This design was run with modified .lib files in place of the original ASAP7 PDK's. Gate delays, capacitances and power were changed (see the excerpt below), so these are not the results of the original ASAP7. The PDK's .lef, .gds and wire RC files are unchanged.

--- config.mk ---
export PLATFORM = asap7
export DESIGN_NAME = lsb_mem_port
export DESIGN_NICKNAME = d
export VERILOG_FILES = /design/src/rtl/lsb_mem_port_pkg.sv /design/src/rtl/lsb_mem_port_load_assembler.sv /design/src/rtl/lsb_mem_port.sv
export SDC_FILE = /design/constraint.sdc
export NUM_CORES = 1
export LEC_CHECK = 0
export CAP_MARGIN = 20
export CORE_AREA = 0.5 0.5 16.1 16.3
export CORNER = WC
export CTS_BUF_LIST = BUFx16f_ASAP7_75t_R
export CTS_CLUSTER_SIZE = 40
export DETAILED_ROUTE_END_ITERATION = 10
export DIE_AREA = 0 0 16.6 16.8
export DONT_BUFFER_PORTS = 1
export GPL_TIMING_DRIVEN = 0
export HOLD_SLACK_MARGIN = 6.0
export PLACE_DENSITY = 0.76
export SLEW_MARGIN = 20
export SYNTH_ARGS = -nofsm -noshare
export SYNTH_HDL_FRONTEND = slang
export SYNTH_SLANG_ARGS = --single-unit
export WC_NLDM_LIB_FILES = /design/modified/asap7sc7p5t_AO_RVT_SS_nldm_211120.lib /design/modified/asap7sc7p5t_INVBUF_RVT_SS_nldm_220122.lib /design/modified/asap7sc7p5t_OA_RVT_SS_nldm_211120.lib /design/modified/asap7sc7p5t_SIMPLE_RVT_SS_nldm_211120.lib /design/modified/asap7sc7p5t_SEQ_RVT_SS_nldm_220123.lib
--- constraint.sdc ---
# times in ps, capacitances in fF
create_clock -name clk_in -period 1040 [get_ports clk_in]
set_input_delay 104 -clock clk_in [delete_from_list [all_inputs] [get_ports clk_in]]
set_output_delay 104 -clock clk_in [all_outputs]
set_load 5 [all_outputs]
--- src/rtl/lsb_mem_port_pkg.sv ---
// Shared definitions for lsb_mem_port: FSM states, access size codes and
// helpers for byte counts and alignment.
package lsb_mem_port_pkg;

   typedef enum logic [1:0] {
      IDLE  = 2'd0,
      ISSUE = 2'd1,
      DRAIN = 2'd2,
      RESP  = 2'd3
   } state_e;

   localparam logic [1:0] SZ_B = 2'd0;
   localparam logic [1:0] SZ_H = 2'd1;
   localparam logic [1:0] SZ_W = 2'd2;

   // Size code 3 is illegal and behaves as a word.
   function automatic logic [2:0] size_bytes(input logic [1:0] size);
      case (size)
         SZ_B:    return 3'd1;
         SZ_H:    return 3'd2;
         default: return 3'd4;
      endcase
   endfunction

   function automatic logic misaligned(input logic [1:0] size, input logic [1:0] addr_lo);
      case (size)
         SZ_B:    return 1'b0;
         SZ_H:    return addr_lo[0];
         default: return addr_lo != 2'b00;
      endcase
   endfunction

endpackage

--- src/rtl/lsb_mem_port_load_assembler.sv ---
// Collects returned load bytes into little-endian slots and produces the
// extended load word, including a byte arriving in the current cycle.
module lsb_load_assembler
   import lsb_mem_port_pkg::*;
(
   input  logic        clk,
   input  logic        rst_n,
   input  logic        clear,
   input  logic        capture,
   input  logic [7:0]  byte_in,
   input  logic [2:0]  n_bytes,
   input  logic        sign_ext,
   output logic [31:0] word_next
);

   logic [7:0] slot [4];
   logic [7:0] merged [4];
   logic [1:0] r;
   logic [1:0] top_idx;
   logic [7:0] top_byte;
   logic [7:0] fill;

   always_ff @(posedge clk or negedge rst_n) begin
      if (!rst_n) begin
         r <= 2'd0;
         for (int i = 0; i < 4; i++) slot[i] <= 8'h00;
      end else if (clear) begin
         r <= 2'd0;
         for (int i = 0; i < 4; i++) slot[i] <= 8'h00;
      end else if (capture) begin
         slot[r] <= byte_in;
         r       <= r + 2'd1;
      end
   end

   assign top_idx = 2'(n_bytes - 3'd1);

   // Merge the in-flight byte so the caller can register the final word on
   // the same edge that captures the last return.
   always_comb begin
      for (int i = 0; i < 4; i++) merged[i] = slot[i];
      if (capture) merged[r] = byte_in;
      top_byte  = merged[top_idx];
      fill      = (sign_ext && top_byte[7]) ? 8'hFF : 8'h00;
      word_next = '0;
      for (int i = 0; i < 4; i++) begin
         word_next[8*i +: 8] = (3'(i) < n_bytes) ? merged[i] : fill;
      end
   end

endmodule

--- src/rtl/lsb_mem_port.sv ---
// Byte-serial load/store initiator for the LSB port of mem_controller.
// Optional misalignment trap: define LSB_MEM_PORT_MISALIGN_CHECK_EN.
module lsb_mem_port
   import lsb_mem_port_pkg::*;
#(
   parameter int ADDR_W = 32
) (
   input  logic              clk_in,
   input  logic              rst_n_in,
   input  logic              req_valid,
   output logic              req_ready,
   input  logic              req_wr,
   input  logic [1:0]        req_size,
   input  logic              req_signed,
   input  logic [ADDR_W-1:0] req_addr,
   input  logic [31:0]       req_wdata,
   input  logic              flush_in,
   output logic              resp_valid,
   output logic [31:0]       resp_rdata,
   output logic              resp_err,
   output logic              lsb_en,
   output logic              lsb_wr,
   output logic [ADDR_W-1:0] lsb_addr,
   output logic [7:0]        lsb_data,
   input  logic [7:0]        lsb_read_data,
   input  logic              lsb_valid,
   output logic [1:0]        dbg_state
);

   state_e      state;
   logic        wr_q;
   logic        sgn_q;
   logic [31:0] wdata_q;
   logic [2:0]  n_q;
   logic [1:0]  k;
   logic [1:0]  k_next;
   logic        accept;
   logic        flush_load;
   logic        capture;
   logic [31:0] load_word;

   assign dbg_state  = state;
   assign k_next     = k + 2'd1;
   // A flush on the accept cycle wins, so the request simply waits.
   assign accept     = (state == IDLE) && req_valid && !flush_in;
   assign flush_load = flush_in && !wr_q && ((state == ISSUE) || (state == DRAIN));
   assign capture    = lsb_valid && !wr_q && ((state == ISSUE) || (state == DRAIN));

`ifdef LSB_MEM_PORT_MISALIGN_CHECK_EN
   logic err_q;
   assign resp_err = err_q;
`else
   assign resp_err = 1'b0;
`endif

   always_ff @(posedge clk_in or negedge rst_n_in) begin
      if (!rst_n_in) begin
         state      <= IDLE;
         req_ready  <= 1'b1;
         resp_valid <= 1'b0;
         resp_rdata <= '0;
         lsb_en     <= 1'b0;
         lsb_wr     <= 1'b0;
         lsb_addr   <= '0;
         lsb_data   <= '0;
         wr_q       <= 1'b0;
         sgn_q      <= 1'b0;
         wdata_q    <= '0;
         n_q        <= 3'd1;
         k          <= 2'd0;
`ifdef LSB_MEM_PORT_MISALIGN_CHECK_EN
         err_q      <= 1'b0;
`endif
      end else begin
         resp_valid <= 1'b0;
`ifdef LSB_MEM_PORT_MISALIGN_CHECK_EN
         err_q      <= 1'b0;
`endif
         case (state)
            IDLE: begin
               if (accept) begin
                  req_ready <= 1'b0;
                  wr_q      <= req_wr;
                  sgn_q     <= req_signed;
                  wdata_q   <= req_wdata;
                  n_q       <= size_bytes(req_size);
                  k         <= 2'd0;
`ifdef LSB_MEM_PORT_MISALIGN_CHECK_EN
                  if (misaligned(req_size, req_addr[1:0])) begin
                     state      <= RESP;
                     resp_valid <= 1'b1;
                     resp_rdata <= '0;
                     err_q      <= 1'b1;
                  end else begin
`else
                  begin
`endif
                     state    <= ISSUE;
                     lsb_en   <= 1'b1;
                     lsb_wr   <= req_wr;
                     lsb_addr <= req_addr;
                     lsb_data <= req_wdata[7:0];
                  end
               end
            end
            ISSUE: begin
               if (flush_load) begin
                  state     <= IDLE;
                  req_ready <= 1'b1;
                  lsb_en    <= 1'b0;
                  lsb_wr    <= 1'b0;
               end else if ({1'b0, k} == n_q - 3'd1) begin
                  lsb_en <= 1'b0;
                  lsb_wr <= 1'b0;
                  if (wr_q) begin
                     state      <= RESP;
                     resp_valid <= 1'b1;
                     resp_rdata <= '0;
                  end else begin
                     state <= DRAIN;
                  end
               end else begin
                  k        <= k_next;
                  lsb_addr <= lsb_addr + ADDR_W'(1);
                  lsb_data <= wdata_q[{k_next, 3'b000} +: 8];
               end
            end
            DRAIN: begin
               if (flush_load) begin
                  state     <= IDLE;
                  req_ready <= 1'b1;
               end else begin
                  state      <= RESP;
                  resp_valid <= 1'b1;
                  resp_rdata <= load_word;
               end
            end
            RESP: begin
               state     <= IDLE;
               req_ready <= 1'b1;
            end
            default: begin
               state     <= IDLE;
               req_ready <= 1'b1;
            end
         endcase
      end
   end

   lsb_load_assembler u_asm (
      .clk       (clk_in),
      .rst_n     (rst_n_in),
      .clear     (accept || flush_load),
      .capture   (capture),
      .byte_in   (lsb_read_data),
      .n_bytes   (n_q),
      .sign_ext  (sgn_q),
      .word_next (load_word)
   );

endmodule
--- asap7_excerpts/config.mk ---
# Some lines of asap7/config.mk
# A value set with ?= is a default, which the design's own settings replace.
export DONT_USE_CELLS          = *x1p*_ASAP7* *xp*_ASAP7*
export DONT_USE_CELLS          += SDF* ICG*
export MIN_ROUTING_LAYER       ?= M2
export MIN_CLK_ROUTING_LAYER   ?= M4
export MAX_ROUTING_LAYER       ?= M7
--- asap7_excerpts/tech.lef ---
# Some lines of asap7/lef/asap7_tech_1x_201209.lef
LAYER M2
  TYPE ROUTING ;
  DIRECTION HORIZONTAL ;
  WIDTH 0.018 ;
  PITCH 0.045 0.036 ;
END M2
LAYER M3
  TYPE ROUTING ;
  DIRECTION VERTICAL ;
  PITCH 0.036 ;
  WIDTH 0.018 ;
END M3
LAYER M4
  TYPE ROUTING ;
  DIRECTION HORIZONTAL ;
  PITCH 0.048 ;
  WIDTH 0.024 ;
END M4
LAYER M5
  TYPE ROUTING ;
  DIRECTION VERTICAL ;
  PITCH 0.048 ;
  WIDTH 0.024 ;
END M5
LAYER M6
  TYPE ROUTING ;
  DIRECTION HORIZONTAL ;
  PITCH 0.064 ;
  WIDTH 0.032 ;
END M6
LAYER M7
  TYPE ROUTING ;
  DIRECTION VERTICAL ;
  PITCH 0.064 ;
  WIDTH 0.032 ;
  TYPE ROUTING ;
  DIRECTION VERTICAL ;
END M7
# Some lines of asap7/lef/asap7sc7p5t_28_R_1x_220121a.lef
SITE asap7sc7p5t
  CLASS CORE ;
  SIZE 0.054 BY 0.270 ;
END asap7sc7p5t
--- asap7_excerpts/setRC.tcl ---
# Some lines of asap7/setRC.tcl
# Resistance in kohm and capacitance in fF, per um of wire. Final timing uses extracted values instead.
set_layer_rc -layer M2 -resistance 4.62311E-02 -capacitance 1.84542E-01
set_layer_rc -layer M3 -resistance 3.63251E-02 -capacitance 1.53955E-01
set_layer_rc -layer M4 -resistance 2.03083E-02 -capacitance 1.89434E-01
set_layer_rc -layer M5 -resistance 1.93005E-02 -capacitance 1.71593E-01
set_layer_rc -layer M6 -resistance 1.18619E-02 -capacitance 1.76146E-01
set_layer_rc -layer M7 -resistance 1.25311E-02 -capacitance 1.47030E-01
set_wire_rc -signal -resistance 3.23151E-02 -capacitance 1.73323E-01
set_wire_rc -clock -resistance 5.13971E-02 -capacitance 1.44549E-01
--- asap7_excerpts/modified/cells.lib ---
/* modified .lib: these are not the original PDK's values */
/* An excerpt, not the whole library; the values are the modified ones that the flow read. It holds,
   for a selection of cell families, the type with the most total area after synthesis (run 1). It
   also covers part of the worst setup path after layout (run 1). Some of that path's arcs have
   their delay table, with only the index points near the path's slews and loads. Where several
   tables fit an arc's edges, the slowest sets its delay; tables that set no delay on this path are
   left out. Further tables are examples, with their first few index points only. Units and nominal
   conditions, the same in each file, are given once. Everything else is left out. */
/* /design/modified/asap7sc7p5t_AO_RVT_SS_nldm_211120.lib (modified) */
library (asap7sc7p5t_AO_RVT_SS_nldm_211120) {
  delay_model : table_lookup;
  capacitive_load_unit (1,ff);
  leakage_power_unit : "1pW";
  time_unit : "1ps";
  voltage_unit : "1V";
  input_threshold_pct_fall : 50;
  input_threshold_pct_rise : 50;
  nom_voltage : 0.63;
  output_threshold_pct_fall : 50;
  output_threshold_pct_rise : 50;
  slew_lower_threshold_pct_fall : 10;
  slew_lower_threshold_pct_rise : 10;
  slew_upper_threshold_pct_fall : 90;
  slew_upper_threshold_pct_rise : 90;
  lu_table_template (delay_template_7x7_x1) {
    variable_1 : input_net_transition;
    variable_2 : total_output_net_capacitance;
  }
  power_lut_template (power_template_7x7_x1) {
    variable_1 : input_transition_time;
    variable_2 : total_output_net_capacitance;
  }
  cell (AO21x1_ASAP7_75t_R) {
    area : 0.08748;
    leakage_power () {
      value : 1930.64;
    }
    pin (Y) {
      direction : output;
      function : "(A1 * A2) + (B)";
      internal_power () {
        related_pin : "B";
        when : "(!A1 * !A2)";
        rise_power (power_template_7x7_x1) {
          index_1 ("5, 10");
          index_2 ("0.72, 1.44");
          values ( \
            "0.075962, 0.0784539", \
            "0.0737616, 0.07635" \
          );
        }
      }
    }
    pin (A1) {
      direction : input;
      capacitance : 0.555666;
    }
    pin (A2) {
      direction : input;
      capacitance : 0.570512;
    }
    pin (B) {
      direction : input;
      capacitance : 0.571472;
    }
  }
  cell (AOI22x1_ASAP7_75t_R) {
    area : 0.1458;
    pin (Y) {
      direction : output;
      function : "(!A1 * !B1) + (!A1 * !B2) + (!A2 * !B1) + (!A2 * !B2)";
      timing () {
        related_pin : "A1";
        timing_sense : negative_unate;
        timing_type : combinational;
        when : "(A2 * !B1 * B2)";
        cell_rise (delay_template_7x7_x1) {
          index_1 ("80, 160");
          index_2 ("0.72, 1.44");
          values ( \
            "48.322, 57.7554", \
            "62.3682, 74.7509" \
          );
        }
      }
    }
    pin (A1) {
      direction : input;
      capacitance : 1.06667;
    }
    pin (A2) {
      direction : input;
      capacitance : 1.21186;
    }
    pin (B1) {
      direction : input;
      capacitance : 0.973218;
    }
    pin (B2) {
      direction : input;
      capacitance : 1.12142;
    }
  }
}
/* /design/modified/asap7sc7p5t_INVBUF_RVT_SS_nldm_220122.lib (modified) */
library (asap7sc7p5t_INVBUF_RVT_SS_nldm_211120) {
  lu_table_template (delay_template_7x7_x1) {
    variable_1 : input_net_transition;
    variable_2 : total_output_net_capacitance;
  }
  cell (BUFx2_ASAP7_75t_R) {
    area : 0.0729;
    leakage_power () {
      value : 3319.18;
    }
    pin (Y) {
      direction : output;
      function : "A";
      timing () {
        related_pin : "A";
        timing_sense : positive_unate;
        timing_type : combinational;
        cell_fall (delay_template_7x7_x1) {
          index_1 ("40, 80, 160, 320");
          index_2 ("5.76, 11.52, 23.04");
          values ( \
            "59.8663, 76.2271, 108.215", \
            "73.2138, 89.8359, 121.783", \
            "90.8487, 107.899, 140.052", \
            "113.743, 131.382, 163.658" \
          );
        }
      }
    }
    pin (A) {
      direction : input;
      capacitance : 0.643255;
    }
  }
  cell (INVx1_ASAP7_75t_R) {
    area : 0.04374;
    leakage_power () {
      value : 1343.6;
    }
    pin (Y) {
      direction : output;
      function : "!A";
      timing () {
        related_pin : "A";
        timing_sense : negative_unate;
        timing_type : combinational;
        cell_rise (delay_template_7x7_x1) {
          index_1 ("5, 10");
          index_2 ("0.72, 1.44, 2.88");
          values ( \
            "10.2341, 15.062, 24.5951", \
            "12.0567, 16.9179, 26.4618" \
          );
        }
      }
    }
    pin (A) {
      direction : input;
      capacitance : 0.711882;
    }
  }
}
/* /design/modified/asap7sc7p5t_OA_RVT_SS_nldm_211120.lib (modified) */
library (asap7sc7p5t_OA_RVT_SS_nldm_211120) {
  lu_table_template (delay_template_7x7_x1) {
    variable_1 : input_net_transition;
    variable_2 : total_output_net_capacitance;
  }
  power_lut_template (power_template_7x7_x1) {
    variable_1 : input_transition_time;
    variable_2 : total_output_net_capacitance;
  }
  cell (OA211x2_ASAP7_75t_R) {
    area : 0.11664;
    leakage_power () {
      value : 4691.46;
    }
    pin (Y) {
      direction : output;
      function : "(A1 * B * C) + (A2 * B * C)";
      internal_power () {
        related_pin : "C";
        when : "(!A1 * A2 * B)";
        rise_power (power_template_7x7_x1) {
          index_1 ("5, 10, 20");
          index_2 ("1.44, 2.88");
          values ( \
            "0.135552, 0.139104", \
            "0.134914, 0.138477", \
            "0.133792, 0.137638" \
          );
        }
      }
    }
    pin (A1) {
      direction : input;
      capacitance : 0.533971;
    }
    pin (A2) {
      direction : input;
      capacitance : 0.568056;
    }
    pin (B) {
      direction : input;
      capacitance : 0.430632;
    }
    pin (C) {
      direction : input;
      capacitance : 0.442684;
    }
  }
  cell (OAI21x1_ASAP7_75t_R) {
    area : 0.11664;
    pin (Y) {
      direction : output;
      function : "(!A1 * !A2) + (!B)";
      timing () {
        related_pin : "A2";
        timing_sense : negative_unate;
        timing_type : combinational;
        cell_fall (delay_template_7x7_x1) {
          index_1 ("40, 80");
          index_2 ("5.76, 11.52, 23.04");
          values ( \
            "47.6601, 75.6419, 131.839", \
            "59.0206, 87.8052, 144.052" \
          );
        }
      }
    }
    pin (A1) {
      direction : input;
      capacitance : 1.21332;
    }
    pin (A2) {
      direction : input;
      capacitance : 1.03175;
    }
    pin (B) {
      direction : input;
      capacitance : 1.37772;
    }
  }
}
/* /design/modified/asap7sc7p5t_SIMPLE_RVT_SS_nldm_211120.lib (modified) */
library (asap7sc7p5t_SIMPLE_RVT_SS_nldm_211120) {
  lu_table_template (delay_template_7x7_x1) {
    variable_1 : input_net_transition;
    variable_2 : total_output_net_capacitance;
  }
  cell (AND3x1_ASAP7_75t_R) {
    area : 0.08748;
    leakage_power () {
      value : 1613.35;
    }
    pin (Y) {
      direction : output;
      function : "(A * B * C)";
      timing () {
        related_pin : "A";
        timing_sense : positive_unate;
        timing_type : combinational;
        cell_rise (delay_template_7x7_x1) {
          index_1 ("5, 10");
          index_2 ("0.72, 1.44");
          values ( \
            "57.9298, 68.468", \
            "60.1164, 70.5926" \
          );
        }
      }
    }
    pin (A) {
      direction : input;
      capacitance : 0.674862;
    }
    pin (B) {
      direction : input;
      capacitance : 0.628694;
    }
    pin (C) {
      direction : input;
      capacitance : 0.627722;
    }
  }
  cell (MAJx2_ASAP7_75t_R) {
    area : 0.13122;
    leakage_power () {
      value : 3013.53;
    }
    pin (Y) {
      direction : output;
      function : "(A * B) + (A * C) + (B * C)";
      timing () {
        related_pin : "A";
        timing_sense : positive_unate;
        timing_type : combinational;
        cell_rise (delay_template_7x7_x1) {
          index_1 ("5, 10");
          index_2 ("1.44, 2.88");
          values ( \
            "48.8334, 57.9032", \
            "51.1825, 60.2271" \
          );
        }
      }
    }
    pin (A) {
      direction : input;
      capacitance : 0.772673;
    }
    pin (B) {
      direction : input;
      capacitance : 1.45426;
    }
    pin (C) {
      direction : input;
      capacitance : 1.22684;
    }
  }
  cell (NAND2x1_ASAP7_75t_R) {
    area : 0.08748;
    leakage_power () {
      value : 1081.09;
    }
    pin (Y) {
      direction : output;
      function : "(!A) + (!B)";
      timing () {
        related_pin : "B";
        timing_sense : negative_unate;
        timing_type : combinational;
        cell_rise (delay_template_7x7_x1) {
          index_1 ("20, 40, 80");
          index_2 ("5.76, 11.52");
          values ( \
            "68.2526, 118.038", \
            "78.0682, 127.721", \
            "98.2588, 147.878" \
          );
        }
      }
    }
    pin (A) {
      direction : input;
      capacitance : 1.30411;
    }
    pin (B) {
      direction : input;
      capacitance : 1.30347;
    }
  }
  cell (NOR2x1_ASAP7_75t_R) {
    area : 0.08748;
    leakage_power () {
      value : 2245.2;
    }
    pin (Y) {
      direction : output;
      function : "(!A * !B)";
      timing () {
        related_pin : "A";
        timing_sense : negative_unate;
        timing_type : combinational;
        cell_rise (delay_template_7x7_x1) {
          index_1 ("5, 10, 20");
          index_2 ("0.72, 1.44");
          values ( \
            "14.5025, 19.3386", \
            "16.1999, 21.0719", \
            "19.1383, 24.0467" \
          );
        }
      }
    }
    pin (A) {
      direction : input;
      capacitance : 1.3539;
    }
    pin (B) {
      direction : input;
      capacitance : 1.37614;
    }
  }
  cell (OR3x1_ASAP7_75t_R) {
    area : 0.08748;
    leakage_power () {
      value : 1526.21;
    }
    pin (Y) {
      direction : output;
      function : "(A) + (B) + (C)";
      timing () {
        related_pin : "A";
        timing_sense : positive_unate;
        timing_type : combinational;
        cell_rise (delay_template_7x7_x1) {
          index_1 ("160, 320");
          index_2 ("2.88, 5.76");
          values ( \
            "68.203, 88.8978", \
            "82.337, 103.036" \
          );
        }
      }
    }
    pin (A) {
      direction : input;
      capacitance : 0.763359;
    }
    pin (B) {
      direction : input;
      capacitance : 0.710155;
    }
    pin (C) {
      direction : input;
      capacitance : 0.710879;
    }
  }
  cell (TIEHIx1_ASAP7_75t_R) {
    area : 0.04374;
    leakage_power () {
      value : 1.69278;
    }
    pin (H) {
      direction : output;
      function : "1";
    }
  }
  cell (XNOR2x2_ASAP7_75t_R) {
    area : 0.16038;
    leakage_power () {
      value : 3312.76;
    }
    pin (Y) {
      direction : output;
      function : "(A * B) + (!A * !B)";
      timing () {
        related_pin : "A";
        timing_sense : positive_unate;
        timing_type : combinational;
        when : "B";
        cell_rise (delay_template_7x7_x1) {
          index_1 ("5, 10");
          index_2 ("1.44, 2.88, 5.76");
          values ( \
            "55.1063, 65.2762, 82.848", \
            "57.3932, 67.5667, 85.1402" \
          );
        }
      }
    }
    pin (A) {
      direction : input;
      capacitance : 1.3984;
    }
    pin (B) {
      direction : input;
      capacitance : 1.33113;
    }
  }
}
/* /design/modified/asap7sc7p5t_SEQ_RVT_SS_nldm_220123.lib (modified) */
library (asap7sc7p5t_SEQ_RVT_SS_nldm_220123) {
  lu_table_template (delay_template_7x7) {
    variable_1 : input_net_transition;
    variable_2 : total_output_net_capacitance;
  }
  power_lut_template (passive_power_template_7x1) {
    variable_1 : input_transition_time;
  }
  cell (DFFASRHQNx1_ASAP7_75t_R) {
    area : 0.37908;
    leakage_power () {
      value : 5926.5;
    }
    pin (QN) {
      direction : output;
      function : "IQN";
      timing () {
        related_pin : "CLK";
        timing_sense : non_unate;
        timing_type : rising_edge;
        cell_fall (delay_template_7x7) {
          index_1 ("10, 20, 40");
          index_2 ("2.88, 5.76, 11.52, 23.04");
          values ( \
            "193.523, 231.103, 290.948, 397.256", \
            "200.262, 237.86, 297.668, 404.095", \
            "212.915, 250.487, 310.359, 416.751" \
          );
        }
      }
    }
    pin (CLK) {
      direction : input;
      capacitance : 0.47738;
      internal_power () {
        when : "(!D * !RESETN * !SETN * !QN)";
        rise_power (passive_power_template_7x1) {
          index_1 ("5, 10");
          values ( \
            "0.154956, 0.153808" \
          );
        }
      }
    }
    pin (D) {
      direction : input;
      capacitance : 0.580592;
    }
    pin (RESETN) {
      direction : input;
      capacitance : 0.774428;
    }
    pin (SETN) {
      direction : input;
      capacitance : 1.12905;
    }
    ff (IQN,IQNN) {
      clear : "!SETN";
      clocked_on : "CLK";
      next_state : "!D";
      preset : "!RESETN";
    }
  }
}
The following results are with the modified .lib, not the original.
Word level (Yosys, flattened, before mapping)

Cells that the tools add are included.

Register bits: 151
Input port bits: 81
Output and inout port bits: 79
Word-level logic and storage cells: 122

Add/subtract/negate cells: 4
Order comparisons: 7
Equality and inequality tests: 13
Shifts and indexed selects: 1
Multiplexer cells: 53
Bitwise logic cells: 2
Reduce and logical (&&, ||, !) cells: 24

Operators with widths:

| operator                | number |
|---|---|
| $mux W32                | 9 |
| $pmux W32 S2            | 2 |
| $mux W8                 | 11 |
| $add A32 B1 Y32 const B | 1 |
| $bwmux W32              | 1 |
| $shiftx A32 B6 Y8       | 1 |
| $mux W2                 | 9 |
| $bmux W8 S2             | 1 |
| $demux W8 S2            | 1 |
| $pmux W8 S2             | 1 |
| $mux W1                 | 11 |
| $ne A2 B2 Y1 const B    | 5 |
| $logic_and A1 B1 Y1     | 8 |
| $pmux W2 S4             | 1 |
| $ge A3 B3 Y1 const B    | 2 |
| $lt A1 B3 Y1 const A    | 2 |
| $lt A2 B3 Y1 const A    | 2 |
| $not A2 Y3              | 2 |
| $pmux W1 S2             | 3 |
| $pmux W3 S2             | 1 |
| $reduce_and A2 Y1       | 3 |
| $reduce_bool A2 Y1      | 3 |
| $reduce_and A5 Y1       | 1 |
| $add A2 B1 Y2 const B   | 2 |
| 15 further kinds        | 21 |

Logic depth before layout (Yosys ltp)

Gate-level depths: netlist (run 1).

Word-level depth: 15
Mapped depth: 9
Gate-level depth less buffers: 7

Hierarchy

Synthesis (run 1) repeated with hierarchy kept, for this count alone.

Cells, all modules: 837
Area, all modules: 121.568 um^2

By module, submodules not included:

| module             | times used | cells an instance | area an instance (um^2) | seq. area each (um^2) |
|---|---|---|---|---|
| lsb_mem_port       | 1          | 609               | 89.434                  | 44.352 |
| lsb_load_assembler | 1          | 228               | 32.134                  | 12.889 |

Worst setup path after synthesis (run 1)

OpenSTA, ideal clock, no wires.

Path type: flip-flop to flip-flop
Start: register state[0], in the netlist dbg_state[0]
End: register resp_rdata[15]
Library setup time: 26.7 ps
Data arrival time: 817.5 ps
Data required time: 1013.3 ps
Slack: 195.8 ps
Stages on the path, launching flop included: 9
Buffers on the path: 2
Clock period less this slack: 844.2 ps
Cell sequence: DFFASRHQNx1 XNOR2x1 OR5x1 BUFx6f AO21x1 AO221x2 OA211x2 BUFx6f AO221x1

Longest elaborated chain between the ends: 12
Elaborated cells on any way between the ends: 20
Those cells by class: eq/ne: 6; mux: 8; reduce/logical: 6

RTL lines:

| element                                             | line                                                       | RTL |
|---|---|---|
| start, declared                                     | lsb_mem_port.sv:30                                         | `state_e state;` |
| start signal, assigned                              | lsb_mem_port.sv:58                                         | `state <= IDLE;` |
| start signal, assigned                              | lsb_mem_port.sv:98                                         | `state <= ISSUE;` |
| start signal, assigned                              | lsb_mem_port.sv:108                                        | `state <= IDLE;` |
| $eq A2 B1 Y1 / $eq A2 B2 Y1 (equally long branches) | lsb_mem_port.sv:46, lsb_mem_port.sv:47, lsb_mem_port.sv:79 |  |
| $logic_or A1 B1 Y1                                  | lsb_mem_port.sv:46, lsb_mem_port.sv:47                     |  |
| $logic_and A1 B1 Y1                                 | lsb_mem_port.sv:47                                         | `assign capture = lsb_valid && !wr_q && ((state == ISSUE) \|\| (state == DRAIN));` |
| $mux W32                                            | lsb_mem_port_load_assembler.sv:42                          | `if (capture) merged[r] = byte_in;` |
| $bmux W8 S2                                         | lsb_mem_port_load_assembler.sv:43                          | `top_byte = merged[top_idx];` |
| $mux W8 (not written as such) (2 in series)         | lsb_mem_port_load_assembler.sv:43                          |  |
| $logic_and A1 B1 Y1                                 | lsb_mem_port_load_assembler.sv:44                          | `fill = (sign_ext && top_byte[7]) ? 8'hFF : 8'h00;` |
| $mux W8                                             | lsb_mem_port_load_assembler.sv:44                          |  |
| $mux W8                                             | lsb_mem_port_load_assembler.sv:47                          | `word_next[8*i +: 8] = (3'(i) < n_bytes) ? merged[i] : fill;` |
| $mux W32                                            | lsb_mem_port.sv:129                                        | `if (flush_load) begin` |
| $pmux W32 S2                                        | lsb_mem_port.sv:79                                         | `case (state)` |
| end signal, assigned                                | lsb_mem_port.sv:135                                        | `resp_rdata <= load_word;` |
| end, declared                                       | lsb_mem_port.sv:19                                         | `output logic [31:0] resp_rdata,` |

Several ways; a longest one is shown, not always the timed one. The select of a mux whose other input is x is not followed.
A chain may end at the register's enable or synchronous reset.

Worst setup path after layout (run 1)

Start: register state[1], in the netlist dbg_state[1]
End: register lsb_addr[7]

Longest elaborated chain between the ends: 5
Elaborated cells on any way between the ends: 13
Those cells by class: eq/ne: 5; mux: 1; reduce/logical: 7

RTL lines:

| element                                                          | line                                   | RTL |
|---|---|---|
| $eq A2 B1 Y1 (tied with other cells)                             | lsb_mem_port.sv:46, lsb_mem_port.sv:79 |  |
| $logic_or A1 B1 Y1 / $logic_and A1 B1 Y1 (equally long branches) | lsb_mem_port.sv:46, lsb_mem_port.sv:45 |  |
| $logic_and A1 B1 Y1, on equally long branches                    | lsb_mem_port.sv:46, lsb_mem_port.sv:45 |  |
| $ne A2 B2 Y1 (no line)                                           | n/a                                    |  |
| $reduce_and A4 Y1 (no line)                                      | n/a                                    |  |
| end signal, assigned                                             | lsb_mem_port.sv:101                    | `lsb_addr <= req_addr;` |
| end signal, assigned                                             | lsb_mem_port.sv:124                    | `lsb_addr <= lsb_addr + ADDR_W'(1);` |
| end, declared                                                    | lsb_mem_port.sv:23                     | `output logic [ADDR_W-1:0] lsb_addr,` |

Several ways; a longest one is shown, not always the timed one.

Cells and area after synthesis (run 1), for the excerpt's cell types

Cells by type:

| library cell                  | number | area (um^2) |
|---|---|---|
| DFFASRHQNx1                   | 151    | 57.241 |
| AO21x1                        | 96     | 8.398 |
| OA211x2                       | 43     | 5.016 |
| INVx1                         | 113    | 4.943 |
| NAND2x1                       | 53     | 4.636 |
| BUFx2                         | 55     | 4.010 |
| OR3x1                         | 42     | 3.674 |
| NOR2x1                        | 37     | 3.237 |
| AND3x1                        | 32     | 2.799 |
| OAI21x1                       | 21     | 2.449 |
| AOI22x1                       | 12     | 1.750 |
| XNOR2x2                       | 2      | 0.321 |
| MAJx2                         | 1      | 0.131 |
| TIEHIx1                       | 1      | 0.044 |
| types not in the excerpt (20) | 179    | 20.281 |
| total                         | 838    | 118.929 |

Cell delays on the worst setup path of the routed design (run 1)

Loads are pin plus wire capacitance. Wire resistance can move a delay away from a plain table lookup.

Path type: flip-flop to flip-flop
Clock arrival at the launching flip-flop: 107.6 ps

Arc by arc:

| library cell | pins      | transitions  | wire delay to the input (ps) | slew at the input (ps) | fanout | load capacitance (fF) | arc delay (ps) |
|---|---|---|---|---|---|---|---|
| DFFASRHQNx1  | CLK to QN | rise to fall | 0.0                          | 22.0                   | 4      | 5.97                  | 240.9 |
| BUFx2        | A to Y    | fall to fall | 0.8                          | 165.7                  | 10     | 9.31                  | 101.8 |
| NAND2x1      | B to Y    | fall to rise | 0.8                          | 68.2                   | 10     | 10.83                 | 135.3 |
| OR3x1        | A to Y    | rise to rise | 0.7                          | 234.4                  | 4      | 3.88                  | 81.7 |
| OAI21x1      | A2 to Y   | rise to fall | 0.6                          | 71.4                   | 9      | 6.72                  | 60.7 |
| BUFx2        | A to Y    | fall to fall | 1.7                          | 126.0                  | 10     | 9.18                  | 92.2 |
| BUFx2        | A to Y    | fall to fall | 1.6                          | 67.2                   | 10     | 13.48                 | 90.0 |
| AOI22x1      | A1 to Y   | fall to rise | 2.1                          | 89.7                   | 1      | 0.68                  | 49.5 |

Data arrival time: 968.1 ps
Data required time: 1066.8 ps
Slack: 98.7 ps

The following results are with the modified .lib, not the original.
==> results.cfg, run 1 <==
[cells_and_area]
final_layout_size_suffix_gt1_share_pct = 26.5
multi_input_area_um2 = 52.4
diodes = 0
final-seq-area_um2 = 57.2
fill_cells = 1236
post-route-util_pct = 57.6
nets = 1123
area_delta_synth_final_pct = 17.9
final_cells = 1171

[critical_path]
setup.worst_path.class = flop to flop
cp.required_ps = 1067
cp_data_arrival_time_ps = 968
cp-end-kind = flop
cp-start-kind = flop
worstPathMaxFanout = 10

[power]
combPwrFrac_pct = 52.1
vdd_drop_max_mv = 2.44
internal_power_w = 0.000352
seq_power_share_pct = 28.1
powerDensity_mw_per_mm2 = 5160
leakage_nw = 2150
p_total_w = 0.000724
p_sw_w = 0.000369
clkPwrFrac_pct = 19.8
switching_share_pct = 51.0

[clock_tree]
cts_tree = built
clockBufferDepth = 2
cts_buffers = 17
htree_levels = 4
root_buffer = BUFx16f
cts_hold_buf = 31
clock-sinks = 151
cts.clk_slew.worst_paths_ps = 22
cts_setup_buffers = 0
clock_latency_ps = 111

[route]
drt-m2-wl_um = 891
wl_um = 2700
wl_per_cell_um = 2.31
viasPerCell = 7.39
drtAntennaViolNets = 0
wl_m4_um = 343
vias = 8656
dr.pass1.iters = 4
drc = 0
routed-wl-m3_um = 1350
drt-initial-drc-count = 183

[grt]
grt_pass1_vias = 7998
grt_max_degree = 152
grt_pass1_wl_um = 4180
overflow = 0
grt_usage_pct = 11.9

[timing]
clock.fmax_ghz = 1.06
finalSetupViolCount = 0
finalCritPeriodShare_pct = 90.5
skew_ps = 18.0
rsz0062_at_grt = no
period_needed_ps = 941
hold_viol = 0
final.setup.tns_ps = 0
worst_pin_slew_ps = 234
relSlewSlack_pct = 26.7
whs_ps = 14.5
report.final.slew_viol_count = 0

[synth]
synth_seq_area_share_pct = 48.1
synthCells = 838
synth_ff_type = DFFASRHQNx1
synth_top_area_cell = DFFASRHQNx1
synth-seq-cells = 151
synth_area_leaders = DFFASRHQNx1, AO21x1, OA211x2
ys.warnings.count = 1
yosys.cell_types.count = 34
syn-cell-area_um2 = 119
syn_area_per_cell_um2 = 0.142
yosysTopAreaCellShare_pct = 48.1
async_reset_ff_share_pct = 100

[floorplan]
die_x_um = 16.6
dieHeight_um = 16.8
coreArea_um2 = 244
rows = 58
initial_utilization_pct = 48.8
ios = 160
die_area_um2 = 279

[placement]
placedCellCount = 1104
portBuffers = 0
hpwl_um = 1930
gp_congestion = 0.568

[run_status]
status = finished, final reports clean

[min_path]
hold_class = input port to flop

[flow_run]
drv_cap = 0
## worst paths after layout
check	startpoint	endpoint	slack (ps)	cells after the start
worst max-delay path	dbg_state[1]	lsb_addr[7]	99	7
worst min-delay path	req_size[1]	n_q[0]	15	3
worst max register to register	dbg_state[1]	lsb_addr[7]	99	7
worst min register to register	wdata_q[3]	wdata_q[3]	172	2
max in group asynchronous	rst_n_in	u_asm.slot[22]	864	4
min in group asynchronous	rst_n_in	lsb_addr[14]	27	3
## cells by family after synthesis
group | after synthesis | share of synthesized area, %
AOI/OAI and AO/OA | 276 | 25.6
adders and majority gates | 1 | 0.110
other | 2 | 0.0736
buffers and inverters | 170 | 7.77
DFF | 151 | 48.1
xor gates and xnor gates | 4 | 0.552
and+or+nand+nor | 234 | 17.8
## routing by layer
| layer | part of all wire, % | GRT usage (%) |
|---|---|---|
| M7 | 0 | 0 |
| M6 | 0 | 0 |
| M5 | 4.6 | 3.98 |
| M4 | 13 | 4.54 |
| M3 | 50 | 23.9 |
| M2 | 33 | 26.1 |
## stage by stage
stage	setup slack [ps]	cell area, µm²
2_1_floorplan	196	125
3_3_place_gp	136	129
3_5_place_dp	116	129
4_1_cts	106	139
5_1_grt	80.2	140
6_report	98.7	140
## critical path, cell delays in order, from the launching register on
cell and delay, ps:
DFFASRHQNx1 241, BUFx2 102, NAND2x1 135, OR3x1 82
OAI21x1 61, BUFx2 92, BUFx2 90, AOI22x1 49
## flip-flops by register name, indices dropped and copies added, names as in the netlist
| register | count |
|---|---|
| dbg_state | 2 |
| k | 2 |
| sgn_q | 1 |
| resp_rdata | 32 |
| n_q | 3 |
| lsb_en | 1 |
| wr_q | 1 |
| lsb_addr | 32 |
| wdata_q | 32 |
| u_asm.slot | 32 |
| u_asm.r | 2 |
| lsb_data | 8 |
| lsb_wr | 1 |
| req_ready | 1 |
| resp_valid | 1 |
## layout by cell type (no fill, tap or decap), types with 22 or more instances in the layout
cell type	count
OR3x1	42
BUFx16f	22
AND2x2	28
INVx1	114
TIEHIx1	151
NOR2x1	37
BUFx2	86
NAND2x1	53
AND3x1	32
OA21x2	46
DFFASRHQNx1	151
OA211x2	43
AO21x1	96
## cells in the mapped netlist (4+ instances only)
library cell and number:
AND3x1 32, OR5x1 5, BUFx2 55, AO21x1 96, OAI21x1 21, AO221x1 18, OR2x2 16, OA22x2 18
OR3x1 42, OAI22x1 4, OA21x2 46, AOI22x1 12, NAND2x1 53, INVx1 113, AOI21x1 12, AND4x1 5
OA211x2 43, AND2x2 28, NOR2x1 37, OR4x1 12, DFFASRHQNx1 151
## power by group through the flow
stage | Combinational [W] | Clock [W] | Sequential (W)
after floorplan | 0.000328 | 0 | 0.000199
after global placement | 0.000366 | 0 | 0.000204
after detailed placement | 0.000369 | 0 | 0.000205
after CTS | 0.000375 | 0.000144 | 0.000204
after global routing | 0.000393 | 0.000149 | 0.000207
final | 0.000377 | 0.000144 | 0.000204
## cell type report
class	instances	share of cell area [%]
timing repair buffer	35	2.53
tap	116	2.41
inverter	113	3.52
buffer	57	3.07
tie	152	4.74
clock inverter	10	0.541
sequential	151	40.8
multi-input combinational	515	37.3
clock buffer	22	5.03
Note: power is estimated with default switching activity, not from simulation.
==> run 2: changes to the inputs <==
CORE_AREA = 0.8 0.8 17.2 17.4   (was 0.5 0.5 16.1 16.3)
DIE_AREA = 0 0 18 18.2   (was 0 0 16.6 16.8)
PLACE_DENSITY = 0.71   (was 0.76)
The following results are with the modified .lib, not the original.
==> results.cfg, run 2 (synthesis gave the netlist of run 1 again) <==
[floorplan]
die_area_um2 = 328
coreArea_um2 = 269
dieHeight_um = 18.2
rows = 61
ios = 160
initial_utilization_pct = 44.1
die_x_um = 18

[power]
vdd_drop_max_mv = 2.46
combPwrFrac_pct = 52.5
switching_share_pct = 51.9
p_sw_w = 0.000374
powerDensity_mw_per_mm2 = 5140
seq_power_share_pct = 28.2
leakage_nw = 2130
clkPwrFrac_pct = 19.3
internal_power_w = 0.000344

[critical_path]
critical_path.startpoint = dbg_state[1]
cp_slowest_stage_delay_ps = 230
cp_common_cell = BUFx2
rr_startpoint = dbg_state[1]
worstPathMaxFanout = 10
crit_family = buffers and inverters
ff2ff_path_depth = 7
cp_cell_sequence = BUFx2, NAND2x1, OR3x1, OAI21x1, BUFx2, BUFx2, AOI22x1
path_buf_inv = 3
cp.depth = 7
cp.required_ps = 1067
setup.worst_path.class = flop to flop
cp-start-kind = flop
cp_data_arrival_time_ps = 957
cp-end-kind = flop
crit_slowest_cell = DFFASRHQNx1

[grt]
grt_pass1_wl_um = 4270
grt_max_degree = 152
grt_pass1_vias = 7955
overflow = 0
grt_usage_pct = 10.4

[timing]
relSlewSlack_pct = 26.7
report.final.slew_viol_count = 0
finalSetupViolCount = 0
worst_pin_slew_ps = 235
hold_viol = 0
period_needed_ps = 930
final.setup.tns_ps = 0
skew_ps = 9.96
finalCritPeriodShare_pct = 89.4
clock.fmax_ghz = 1.08
whs_ps = 11.0
rsz0062_at_grt = no

[route]
drt-initial-drc-count = 189
routed-wl-m3_um = 1350
drt-m2-wl_um = 945
drc = 0
wl_per_cell_um = 2.40
dr.pass1.iters = 4
drtAntennaViolNets = 0
wl_um = 2830
vias = 8834
viasPerCell = 7.50
wl_m4_um = 380

[min_path]
hold_class = input port to flop
hold_depth = 1
hp-start = lsb_read_data[0]

[run_status]
status = finished, final reports clean

[clock_tree]
cts_tree = built
cts_buffers = 17
clockBufferDepth = 2
clock-sinks = 151
clock_latency_ps = 106
htree_levels = 4
cts.clk_slew.worst_paths_ps = 22
root_buffer = BUFx16f

[placement]
hpwl_um = 2050
portBuffers = 0
gp_congestion = 0.578

[cells_and_area]
nets = 1124
area_delta_synth_final_pct = 17.8
final_cell_mix = DFFASRHQNx1, TIEHIx1, INVx1
final_layout_size_suffix_gt1_share_pct = 26.6
diodes = 0

[flow_run]
drv_cap = 0
-- run 2: area by class of cell --
type,count,area (µm²)
clock buffer,19,6.09
buffer,57,4.30
inverter,113,4.94
clock inverter,13,1.44
timing repair buffer,36,3.51
tap,122,3.56
multi-input combinational,515,52.4
tie,152,6.65
fill,1333,129
sequential,151,57.2
-- run 2: metal layers --
| metal | global-route usage, % | part of all wire [%] | up-vias |
|---|---|---|---|
| M1 | - | - | 3140 |
| M2 | 23.1 | 33 | 4878 |
| M3 | 20.8 | 48 | 689 |
| M4 | 3.95 | 13 | 123 |
| M5 | 3.57 | 5.1 | 2 |
| M6 | 0 | 0 | 2 |
| M7 | 0 | 0.11 | - |
-- run 2: what timing repair did --
action	in CTS	in global routing
setup buffers	0	0
hold buffers	31	3
endpoints found under the hold margin	180	57
-- run 2: power by group through the flow --
stage               Combinational [W]  Sequential [W]  Clock, W
floorplan                    0.000328        0.000199         0
global placement             0.000369        0.000204         0
detailed placement           0.000372        0.000205         0
CTS                          0.000377        0.000203  0.000140
global route                 0.000395        0.000207  0.000144
finish                       0.000378        0.000203  0.000139
-- run 2: stage by stage --
stage	power, W	area, µm²	setup WS, ps	util [%]	std cells
3_5_place_dp	0.000576	129	130	47.9	1110
5_1_grt	0.000746	140	94.9	52.0	1178
6_report	0.000720	140	110	52.0	1178
2_1_floorplan	0.000527	125	196	-	988
3_3_place_gp	0.000573	129	133	47.9	1110
4_1_cts	0.000721	139	116	51.6	1173
-- run 2: worst register-to-register path: cells and delay by family, from the launching register on --
family                 cells  stage delay [ps]
buffers and inverters      3              287
DFF                        1              230
and+or+nand+nor            2              219
AOI/OAI and AO/OA          2              118
-- run 2: final timing paths --
check	end	slack, ps
max in group asynchronous	resp_rdata[10]	795
max reg2reg	lsb_addr[13]	110
min reg2reg	wdata_q[6]	173
min	u_asm.slot[16]	11
min in group asynchronous	lsb_addr[29]	28
max	lsb_addr[13]	110
==> run 3: changes to the inputs <==
ABC_AREA = 1   (was not set)
CORE_AREA = 0.8 0.8 18.8 19   (was 0.8 0.8 17.2 17.4)
CTS_BUF_LIST = not set   (was BUFx16f_ASAP7_75t_R)
DIE_AREA = 0 0 19.6 19.8   (was 0 0 18 18.2)
The following results are with the modified .lib, not the original.
==> results.cfg, run 3 <==
[run_status]
status = finished, final reports clean

[critical_path]
cp_slowest_stage_delay_ps = 258
cp.required_ps = 1152
crit_family = flip-flops
setup.worst_path.class = flop to flop
path_buf_inv = 6
rr_startpoint = n_q[0]
critical_path.startpoint = n_q[0]
cp-end-kind = flop
cp_data_arrival_time_ps = 1028
crit_slowest_cell = DFFASRHQNx1
cp-start-kind = flop
worstPathMaxFanout = 10
cp_cell_sequence = INVx4, NOR2x2, NOR2x1, XOR2x1, NOR2x1, AO21x2, BUFx12f, INVx6, BUFx12f, OAI21x1, BUFx2, OAI21x1, BUFx2

[synth]
synth_comb_area_leader = compound AO/OA/AOI/OAI gates
synth_ff_type = DFFASRHQNx1
yosysTopAreaCellShare_pct = 39.8
synth.most_common_cell = INVx1
synth_fa_ha_area_share_pct = 0
synth-compound-area-share_pct = 25.6
yosys.cell_types.count = 37
synthSimpleGateAreaFrac_pct = 21.0
async_reset_ff_share_pct = 100
synth_area_leaders = DFFASRHQNx1, OAI21x1, NOR2x1
synth_seq_area_share_pct = 39.8
synth-seq-cells = 151
syn_area_per_cell_um2 = 0.125
synthCells = 1147
synth_xor_area_share_pct = 0.903
synth_top_area_cell = DFFASRHQNx1
syn-cell-area_um2 = 144
synth_common_cells = INVx1, OAI21x1, DFFASRHQNx1, NOR2x1, NAND2x1
ys.warnings.count = 1

[timing]
clock.fmax_ghz = 1.09
hold_viol = 0
whs_ps = 13.4
skew_ps = 14.2
period_needed_ps = 916
rsz0062_at_grt = no
finalWorstSetupSlack_ps = 124
worst_pin_slew_ps = 225
finalCritPeriodShare_pct = 88.1
report.final.slew_viol_count = 0
final.setup.tns_ps = 0
relSlewSlack_pct = 29.8
finalSetupViolCount = 0

[min_path]
hold_class = input port to flop
hp-start = req_addr[15]

[route]
dr.pass1.iters = 4
wl_per_cell_um = 1.92
vias = 10752
wl_um = 3190
viasPerCell = 6.48
drtAntennaViolNets = 0
drt-initial-drc-count = 158
drc = 0

[floorplan]
initial_utilization_pct = 44.2
die_x_um = 19.6
dieHeight_um = 19.8
die_area_um2 = 388
rows = 67
ios = 160
coreArea_um2 = 325

[cells_and_area]
diodes = 0
area_delta_synth_final_pct = 22.2
final_layout_size_suffix_gt1_share_pct = 24.2
nets = 1593
fill_cells = 1662
final_common_cell = INVx1
final_cell_mix = INVx1, BUFx2, OAI21x1

[clock_tree]
htree_levels = 4
root_buffer = BUFx4
cts_buffers = 17
cts_tree = built
clock-sinks = 151
cts_setup_buffers = 0
clockBufferDepth = 2
cts.clk_slew.worst_paths_ps = 31
clock_latency_ps = 168

[placement]
hpwl_um = 2240
portBuffers = 0
place_ws_ps = 176
gp_congestion = 0.578

[power]
combPwrFrac_pct = 63.7
vdd_drop_max_mv = 1.53
switching_share_pct = 56.8
powerDensity_mw_per_mm2 = 5140
p_sw_w = 0.000512
internal_power_w = 0.000387
leakage_nw = 3020
clkPwrFrac_pct = 13.3
seq_power_share_pct = 23.0

[grt]
overflow = 0
grt_pass1_vias = 10033
grt_pass1_wl_um = 5070
grt_max_degree = 116
grt_usage_pct = 10.2

[flow_run]
drv_cap = 0
-- run 3: changes by cell type after synthesis, sizes merged, moves of 16 or more --
cell and delta:
OAI21 +178, INV +152, NOR2 +105, NAND2 +75, AO21 -38, OA211 -36
AND3 -28, AO221 -19, OA22 -18, AND2 -16, OA21 -16
-- run 3: worst paths after layout --
path	slack [ps]	end	cells past startpoint
max reg2reg	124	lsb_addr[18]	13
max	124	lsb_addr[18]	13
min in group asynchronous	26	lsb_addr[28]	5
min	13	lsb_addr[15]	4
max in group asynchronous	712	lsb_addr[30]	8
min reg2reg	155	lsb_en	1
-- run 3: kinds of logic (layout without fill, tap and decap cells) --
logic type             Yosys count  in the layout
AO/OA/AOI/OAI                  331            331
flip-flops                     151            151
XOR/XNOR                         8              8
other                            2            152
buffers and inverters          321            548
AND/OR/NAND/NOR                334            334
-- run 3: final cells by class --
type	instances	area, µm²	area share [%]
multi-input cells	673	68.2	38.8
repair buffers	196	15.3	8.68
clock inverters	8	0.933	0.531
clock buffers	23	5.29	3.01
well taps	134	3.91	2.22
plain buffers	56	6.21	3.54
tie cells	152	6.65	3.78
flip-flops and latches	151	57.2	32.6
inverters	265	12.0	6.80
-- run 3: power groups by stage --
stage                     Combinational, W  Clock, W  Sequential [W]
after floorplan                   0.000480         0        0.000203
after global placement            0.000527         0        0.000209
after detailed placement          0.000531         0        0.000209
after CTS                         0.000573  0.000122        0.000207
after global routing              0.000604  0.000126        0.000211
final                             0.000575  0.000120        0.000207
-- run 3: routing by layer --
layer	GRT usage [%]	routed length [µm]
M2	23.9	1210
M3	20.4	1520
M4	3.13	326
M5	2.72	123
M6	0	0
M7	0	0
-- run 3: worst min-delay path: stages --
cell     delay (ps)
BUFx2            27
AND2x2           54
AOI21x1          23
OAI21x1          17
-- run 3: stage by stage --
step | cell area, µm² | power, W | util, % | instances
2_1_floorplan | 150 | 0.000683 | - | 1297
3_3_place_gp | 154 | 0.000736 | 47.4 | 1431
3_5_place_dp | 154 | 0.000740 | 47.4 | 1431
4_1_cts | 174 | 0.000902 | 53.6 | 1649
5_1_grt | 176 | 0.000941 | 54.0 | 1658
6_report | 176 | 0.000902 | 54.0 | 1658
-- run 3: what timing repair did --
item | in CTS | in global routing
hold endpoints to repair | 228 | 36
setup endpoints to repair | 0 | 0
hold buffers | 187 | 7
